`src/rtl/nsc8_pkg.sv`:
```
// rtl/nsc8_pkg.sv - shared arbiter state type and datapath widths
package nsc8_pkg;

    localparam int ADDR_W    = 4;
    localparam int DATA_W    = 8;
    localparam int BURST_MAX = 4;

    typedef enum logic [1:0] {
        IDLE = 2'd0,
        CPU  = 2'd1,
        LDR  = 2'd2,
        TURN = 2'd3
    } arb_state_t;

endpackage

```
`src/rtl/mem_arbiter.sv`:
```
// rtl/mem_arbiter.sv - CPU / program-loader RAM port arbiter with turnaround cycle
// Optional burst limiting is enabled with `define MEM_ARB_BURST_LIMIT_EN.
module mem_arbiter
    import nsc8_pkg::*;
(
    input  logic              clk,
    input  logic              reset,
    input  logic              cpu_req,
    input  logic              cpu_we,
    input  logic [ADDR_W-1:0] cpu_addr,
    input  logic [DATA_W-1:0] cpu_wdata,
    input  logic              ldr_req,
    input  logic              ldr_we,
    input  logic [ADDR_W-1:0] ldr_addr,
    input  logic [DATA_W-1:0] ldr_wdata,
    output logic              cpu_gnt,
    output logic              ldr_gnt,
    output logic [ADDR_W-1:0] ram_addr,
    output logic [DATA_W-1:0] ram_wdata,
    output logic              ram_we,
    output logic              cpu_stall
);

    arb_state_t state_q, state_d;
    logic       last_ldr_q, last_ldr_d;  // 1 when the loader was the most recent owner
    logic       owner_req;
    logic       other_req;
    logic       burst_done;
    logic       entering;

    always_comb begin
        owner_req = 1'b0;
        other_req = 1'b0;
        case (state_q)
            CPU: begin
                owner_req = cpu_req;
                other_req = ldr_req;
            end
            LDR: begin
                owner_req = ldr_req;
                other_req = cpu_req;
            end
            default: begin
                owner_req = 1'b0;
                other_req = 1'b0;
            end
        endcase
    end

`ifdef MEM_ARB_BURST_LIMIT_EN
    logic [1:0] beat_q, beat_d;

    // The beat in progress is the last one allowed when beat_q has reached BURST_MAX-1.
    assign burst_done = (beat_q == 2'(BURST_MAX - 1)) & owner_req & other_req;

    always_comb begin
        beat_d = beat_q;
        if (entering) begin
            beat_d = 2'd0;
        end else if (owner_req && beat_q != 2'(BURST_MAX - 1)) begin
            beat_d = beat_q + 2'd1;
        end
    end

    always_ff @(posedge clk) begin
        if (reset) begin
            beat_q <= 2'd0;
        end else begin
            beat_q <= beat_d;
        end
    end
`else
    assign burst_done = 1'b0;
`endif

    always_comb begin
        state_d = state_q;
        case (state_q)
            IDLE: begin
                if (cpu_req && ldr_req) begin
                    state_d = last_ldr_q ? CPU : LDR;
                end else if (cpu_req) begin
                    state_d = CPU;
                end else if (ldr_req) begin
                    state_d = LDR;
                end
            end
            CPU, LDR: begin
                if (!owner_req) begin
                    state_d = other_req ? TURN : IDLE;
                end else if (burst_done) begin
                    state_d = TURN;
                end
            end
            TURN: begin
                // The waiting side is whoever did not own the port last.
                if (last_ldr_q) begin
                    state_d = cpu_req ? CPU : IDLE;
                end else begin
                    state_d = ldr_req ? LDR : IDLE;
                end
            end
            default: state_d = IDLE;
        endcase
    end

    assign entering = (state_d != state_q) && (state_d == CPU || state_d == LDR);

    always_comb begin
        last_ldr_d = last_ldr_q;
        if (entering) begin
            last_ldr_d = (state_d == LDR);
        end
    end

    always_ff @(posedge clk) begin
        if (reset) begin
            state_q    <= IDLE;
            last_ldr_q <= 1'b1;
        end else begin
            state_q    <= state_d;
            last_ldr_q <= last_ldr_d;
        end
    end

    assign cpu_gnt   = (state_q == CPU);
    assign ldr_gnt   = (state_q == LDR);
    assign ram_addr  = cpu_gnt ? cpu_addr  : (ldr_gnt ? ldr_addr  : '0);
    assign ram_wdata = cpu_gnt ? cpu_wdata : (ldr_gnt ? ldr_wdata : '0);
    assign ram_we    = (cpu_gnt & cpu_req & cpu_we) | (ldr_gnt & ldr_req & ldr_we);
    assign cpu_stall = cpu_req & ~cpu_gnt;

endmodule

```
`config.mk`:
```
export PLATFORM = ihp-sg13g2
export DESIGN_NAME = mem_arbiter
export DESIGN_NICKNAME = d
export VERILOG_FILES = /design/src/rtl/nsc8_pkg.sv /design/src/rtl/mem_arbiter.sv
export SDC_FILE = /design/constraint.sdc
export NUM_CORES = 1
export LEC_CHECK = 0
export BUFFER_PORTS_ARGS = -buffer_cell sg13g2_buf_2
export CAP_MARGIN = 20
export CORE_AREA = 24 24 87 90
export DETAILED_ROUTE_END_ITERATION = 8
export DIE_AREA = 0 0 111 114
export PLACE_DENSITY = 0.44
export SYNTH_ARGS = -nofsm -noshare
export SYNTH_HDL_FRONTEND = slang
export SYNTH_SLANG_ARGS = --single-unit
```
`constraint.sdc`:
```
create_clock -name clk -period 1.9 [get_ports clk]
set_clock_uncertainty 0.2 [all_clocks]
set_input_delay 0.38 -clock clk [delete_from_list [all_inputs] [get_ports clk]]
set_output_delay 0.38 -clock clk [all_outputs]
set_load 0.02 [all_outputs]
```
==> results of run 1 <==
## cell usage in the layout, fill, tap and decap left out
cell | synthesis | final
xnor2_1 | 1 | 1
nor2b_1 | 1 | 1
buf_1 | 0 | 4
nand2_1 | 1 | 1
nand3_1 | 2 | 2
inv_2 | 1 | 1
buf_2 | 0 | 48
inv_1 | 16 | 17
nor2b_2 | 1 | 1
nand2b_2 | 1 | 1
nor3_1 | 1 | 1
nor4_1 | 1 | 1
nor2_1 | 2 | 2
or2_1 | 1 | 1
or3_1 | 1 | 1
a22oi_1 | 12 | 12
o21ai_1 | 1 | 1
a21oi_1 | 1 | 1
tiehi | 1 | 3
a221oi_1 | 2 | 2
dfrbpq_1 | 3 | 3
nor2_2 | 1 | 1
## worst max-delay path, cell delays in order (launching register included)
cell      delay (ns)
dfrbpq_1        0.20
nor2b_2         0.20
buf_1           0.19
a22oi_1         0.11
inv_1           0.04
buf_2           0.10
## through the flow
step | utilization, % | cell area (um2)
4_1_cts | 27.7 | 1050
3_5_place_dp | 26.9 | 1020
2_1_floorplan | - | 655
3_3_place_gp | 26.9 | 1020
5_1_grt | 27.7 | 1050
6_report | 27.7 | 1050
## sequential cells by signal (all words and copies together), names as in the netlist
register and cells:
state_q 2, last_ldr_q 1
## area by class of cell
class	count	area share, %
timing repair buffer	49	41.5
multi-input combinational	30	30.5
sequential	3	13.9
inverter	17	8.95
clock buffer	3	2.58
tie	3	2.07
clock inverter	1	0.516
## layer usage
layer	vias up	share of wire [%]	wire length (um)
Metal5	-	0	0
Metal4	0	0.11	3
Metal3	2	52	1400
Metal2	235	48	1280
Metal1	282	-	-
## how the worst max path moves through the flow
stage                               to  slack [ns]       start
after floorplan           ram_wdata[0]        0.69  state_q[0]
after global placement    ram_wdata[7]        0.50  state_q[0]
after detailed placement   ram_addr[0]        0.48  state_q[0]
after CTS                  ram_addr[0]        0.32  state_q[0]
after global routing            ram_we        0.22  state_q[0]
final                      ram_addr[1]        0.34  state_q[0]
## power groups by stage
stage | Combinational, mW | Clock (mW) | Sequential (mW)
6_report | 0.0971 | 0.0533 | 0.0943
5_1_grt | 0.108 | 0.0579 | 0.0951
4_1_cts | 0.0983 | 0.0540 | 0.0944
3_5_place_dp | 0.0978 | 0 | 0.0950
3_3_place_gp | 0.0973 | 0 | 0.0949
2_1_floorplan | 0.0584 | 0 | 0.0941
## cell families after synthesis
kind of cell	after synthesis	share of synthesized area, %
AO/OA/AOI/OAI	16	27.7
XOR/XNOR	1	2.27
buffers and inverters	20	25.8
flip-flops	3	23.0
other	1	1.13
AND/OR/NAND/NOR	13	20.1
==> reports/summary.md, run 1 <==
In this run the power spent charging and discharging nets is 75.9 uW. The number of hold violations in the final report was 0; the worst-margin pin slew was 0.155 ns. Dividing the detail-routed wire length by the instance count gives 25.3 um.

Data arrives at the worst endpoint at 0.98 ns. Top flip-flop cell by instance count after synthesis: dfrbpq_1. Data on the critical path is required at its endpoint by 1.32 ns. The detailed placement HPWL is 2370 um, and the peak fanout along the critical path is 8.

Across all setup checks in the final design, the least slack found is 0.341 ns. The logs give 0 for the count of final max-slew check failures and 0 for the number of setup violations in the final report. Wires add up to 2680 um.

For the number of antenna violations at the first check in global routing, the log shows 0. In this run the core area contains 16 standard-cell rows. Registers take 147 um2. The synthesized design contains 3 register bits. The run gives 0 as the global route total overflow. In this run the critical register-to-register path is launched from state_q[0]. The largest net degree at the start of global routing came out at 9. The count of filler cells inserted in the layout was 277; the instance count along the most critical hold path was 2.

The netlist uses 21 different library cells. Ranked by instance count, the synthesized netlist is headed by 16 x inv_1, 12 x a22oi_1, 3 x buf_8, 3 x dfrbpq_1. From synthesis to final layout, the design area changed by 64.6%. The number of buffer cells added on primary ports came out at 45. The tools report the total number of vias as 519.

After synthesis, the cell types taking the most area are dfrbpq_1 23%, a22oi_1 20%, inv_1 14%, buf_8 11%, a221oi_1 4.5%. Setup total negative slack on the finished layout was measured at 0 ns. The area occupied by multi-input gates was 321 um2; the global routing Metal4 resource utilization was 0%.

The final critical path takes up 82.0% of the cycle. The detailed-router iteration count before antenna repair was 4. In this run the standard cell core region covers 3800 um2. The Metal3 track demand over resource was 5.12%; the fraction of synthesized cell area taken by the top area cell type was 23.0%.

The area enclosed by the die boundary was 12700 um2. The clock reaches the later pin of the worst-skew pair after 0.14 ns. Static timing analysis puts the maximum clock frequency at 642 MHz. Gates resized during post-CTS repair numbered 0. The post-synthesis average cell area is 11.9 um2. 46 I/O pins were placed. Sequential cells were found to cover 23.0% of the synthesized design area. The detail route stage leaves a number of antenna-violating nets equal to 0. From bottom edge to top edge, the die measures 114 um. Of the total power, combinational logic draws 39.7%. After global routing, the most crowded layer is Metal2. The number of max-cap violations came out at 0. The initial utilization of the core area, before any placement, comes to 16.8%.

The internal portion of the total power is 169 uW. For this run, the post-layout net count is 137. The post-CTS setup buffer count is 0. The worst setup path is launched from a register. The min-delay analysis places its worst path in the category reg -> reg.

The tools report the total power as 245 uW. Counting along the longest clock path gives a buffer depth of 2. Worst ir drop on vdd: 4240 uV. The total power divided by cell area is 232 nW/um2. The number of cells after detailed placement is 102. From left edge to right edge, the die measures 111 um.

The global placer's final weighted congestion came out at 0.585. After clock tree synthesis, the clock-pin slew on the worst setup and hold paths is 0.03 ns. The flow ran to the end, and the final reports show no timing, DRC or antenna violations. The run gives 6.94% as the routing usage on Metal2.

The run gives 0 as the number of antenna repair diodes. The worst hold path begins at state_q[1]. The tools report the synthesis warning total as 1. The path with the worst hold slack has its endpoint at state_q[1]. In this run, the number of DRC markers left after iteration 0 of detailed routing was 43.

In this run, post-CTS hold repair placed 0 buffers. The flow inserted 0 tap cells. For this design the static power due to leakage is 175 nW. For the tightest hold margin, the log shows 0.184 ns. The depth of the worst register-to-register path came out at 4. Registers are responsible for 38.5% of the overall power.

The first global-routing pass estimated 3830 um of wire. The tools report the number of buffers added by the clock tree synthesis step as 3. In the post-synthesis netlist, the cell with the most instances is inv_1. The global-route usage over all layers is 2.96%, and the share of cells above drive strength 1 is 49.1%. Counting every sink on the clock net gives 3.

The worst setup path is captured at an output pin. In this run the clock root is driven by a buf_2. The number of global-route vias before repair is 559, and the clock period minus worst slack is 1.56 ns.

TritonCTS built the clock tree. Excluding fillers, the count of instances in the completed layout stands at 106. Using the TritonRoute via totals, the vias-per-cell ratio works out to 4.90.

After synthesis the cells add up to 640 um2. Of the total power, the clock network draws 21.8%. The H-tree level count is 1, and the worst slack at placement is 0.476 ns. The capture instance of the worst register-to-register path was state_q[0]. The tools report the reg2reg setup slack as 0.80 ns. The critical setup path kind was reg -> out. The max-fanout violation count was 0; the remaining design rule violation count was 0. The post-synthesis cell count is 54.

The synthesized design spends more area on one cell type than any other, namely dfrbpq_1. Setup repair after global routing left no endpoint under its margin. In this run the tightest slew margin relative to its limit is 93.8%.

In this run switching power makes up 31.0% of total power.
No activity file was read; power rests on OpenSTA's default activity.
==> inputs of run 2 (changes only) <==
- PLACE_DENSITY: 0.44 -> 0.45
- clock period: 1.9 -> 1.4 ns (I/O delays scaled with it)
==> run 2 against run 1 <==
Effect of this change:
- hold slack worse by 0.051 ns
- power up 39%
- core utilization rose by 1.3 points
- clock-buffer cell count is the same
- critical endpoint is now ram_wdata[4]
- largest power group unchanged
==> reports/summary.md, run 2 (synthesis results as in run 1) <==
The number of max-cap violations is 0. Sum of negative setup slack: 0 ns. Sort of element at the end of the critical path: an output pin.

The area enclosed by the die boundary is 12700 um2. The largest net degree at the start of global routing was 9. The wire length on Metal3 is 1400 um, and the net load switching power is 106 uW. The number of buffer cells added on primary ports is 45, and the final worst-path setup slack is 0.0877 ns. The share of total power dissipated in combinational logic is 41.0%. Of the total power, registers draw 37.8%. For this design the top-level I/O count stands at 46.

The post-route Metal2 wirelength was 1450 um. The core region is 3800 um2. The die is 111 um wide. The worst-margin pin slew was 0.143 ns; the reg2reg setup slack was 0.29 ns. The area growth from synthesis to layout is 72.2%, and the global route total overflow is 0.

For the H-tree level count, the log shows 1. Dividing the final minimum period by the clock period gives 93.7%. The number of hold violations in the final report came out at 0. After layout, the minimum clock period comes to 1.31 ns. For the leakage power of the design, the log shows 171 nW. The share of cells above drive strength 1 is 51.4%, and the number of antenna repair diodes is 0. VDD sags by at most 2250 uV. The clock latency at the later pin of the worst-skew pair is 0.14 ns, and the depth of the worst register-to-register path is 5. The cell-internal power is 235 uW, and the placement-stage cell area is 1030 um2.

The tools report the number of global-route vias before repair as 549. Dividing the detail-routed wire length by the instance count gives 25.8 um. For the worst slack at placement, the log shows 0.114 ns. In the final layout, the registers with the most flip-flops are state_q x2, last_ldr_q x1.

The total power divided by cell area is 309 nW/um2. TritonCTS built the clock tree. The global-route usage over all layers came out at 3.01%.

The well tap count is 0, and the global placer's final weighted congestion is 0.569. Critical setup path kind: reg -> out. The total power was 341 uW. At the end of the flow, the number of nets in the layout was 142.

Counting along the longest clock path gives a buffer depth of 2. Clock tree synthesis inserted a total of 3 buffers. The violation count after the first detailed-route iteration came out at 35. Setup violations remaining at the end of the flow were counted as 0. The library cells used most frequently in the layout, excluding fill and tap cells, are 52 x buf_2, 17 x inv_1, 12 x a22oi_1.

Setup repair after global routing left no endpoint under its margin. For this block, the routed nets add up to 2860 um of wire. After legalization and detailed placement, the total HPWL measured 2530 um. Max-fanout violation count: 0.

Leaving out fill and tap cells, the most frequent cell in the layout is buf_2. The capture instance of the worst register-to-register path was last_ldr_q. STA classifies the critical path startpoint as a register. The Metal4 wire length was 10 um.

For the wire length of the first global-routing pass, the log shows 3940 um. The arrival time at the worst endpoint was 0.83 ns; the number of antenna violations at the first check in global routing was 0. The share of total power dissipated in the clock network is 21.2%. Headroom to the max-slew limit came out at 94.3%. The count of final max-slew check failures is 0. The startpoint identified for the worst register-to-register timing path is state_q[1].

Total number of vias: 522. Tracing the worst setup path back leads to its startpoint at state_q[1]. The cell sitting at the root of the clock tree is a buf_2.

The run gives 0 as the post-detailed-route count of antenna-violating nets. After routing the design area is 1100 um2. End point of the critical path: ram_wdata[4]. For this run, the top clock speed supported by timing is 762 MHz. The most flop-heavy register is state_q. The worst hold path belongs to the class in -> reg.

Along the worst path, the maximum fanout reaches 8. Dividing the detail-routed via count by the number of cells gives 4.70. For the worst setup path, the data required time is 0.92 ns. The row count was 16. In the routed design, unresolved DRC markers number 0.

After clock tree synthesis, the clock-pin slew on the worst setup and hold paths is 0.03 ns. The flow ran to the end, and the final reports show no timing, DRC or antenna violations. The register with the most flip-flops in the layout has 2 of them. The count of clock tree sinks came out at 3. Net switching is 31.0% of the power. The starting density of the core was 16.8%; the cts-stage hold buffer count was 0. The first detailed-routing pass ran for 4 iterations. The die height was 114 um.
[run 2: layout make-up]
type | instances | area [um2]
Timing Repair Buffer | 54 | 481
Sequential cell | 3 | 149
Fill cell | 287 | 2700
Clock buffer | 3 | 27.2
Tie cell | 3 | 21.8
Inverter | 17 | 98.0
Multi-Input combinational cell | 30 | 321
Clock inverter | 1 | 5.44
[run 2: what timing repair did]
item                                   CTS  global route
setup endpoints to repair               12            12
resized for setup                        2             3
endpoints found under the hold margin    0             0
setup buffers                            3             1
[run 2: routing by layer]
| layer | GRT usage [%] | vias up | share of wire, % |
|---|---|---|---|
| Metal1 | - | 292 | - |
| Metal2 | 7.10 | 224 | 51 |
| Metal3 | 5.17 | 6 | 49 |
| Metal4 | 0 | 0 | 0.35 |
| Metal5 | 0 | - | 0 |
[run 2: power groups by stage]
| stage | clock, mW | combinational [mW] | sequential, mW |
|---|---|---|---|
| global route | 0.0826 | 0.153 | 0.129 |
| finish | 0.0724 | 0.140 | 0.129 |
| global placement | 0 | 0.135 | 0.129 |
| detailed placement | 0 | 0.135 | 0.129 |
| floorplan | 0 | 0.0792 | 0.128 |
| CTS | 0.0758 | 0.140 | 0.128 |
[run 2: how the worst min path moves through the flow]
stage | startpoint | to | slack, ns | depth (start not counted)
finish | reset | last_ldr_q | 0.13 | 2
global route | reset | last_ldr_q | 0.14 | 2
CTS | reset | last_ldr_q | 0.13 | 2
detailed placement | last_ldr_q | state_q[1] | 0.17 | 2
global placement | last_ldr_q | state_q[1] | 0.18 | 2
floorplan | state_q[1] | state_q[1] | 0.14 | 2
[run 2: through the flow]
step	utilization (%)	hold WS (ns)	instances
5_1_grt	29.0	0.136	111
3_3_place_gp	27.1	0.176	103
2_1_floorplan	-	0.144	56
6_report	29.0	0.133	111
4_1_cts	28.7	0.133	110
3_5_place_dp	27.1	0.175	103
[run 2: critical path, cell delays in order, from the launching register on]
cell	delay (ns)
dfrbpq_1	0.23
nand2b_2	0.09
inv_4	0.06
buf_2	0.11
a22oi_1	0.07
inv_1	0.04
buf_2	0.10
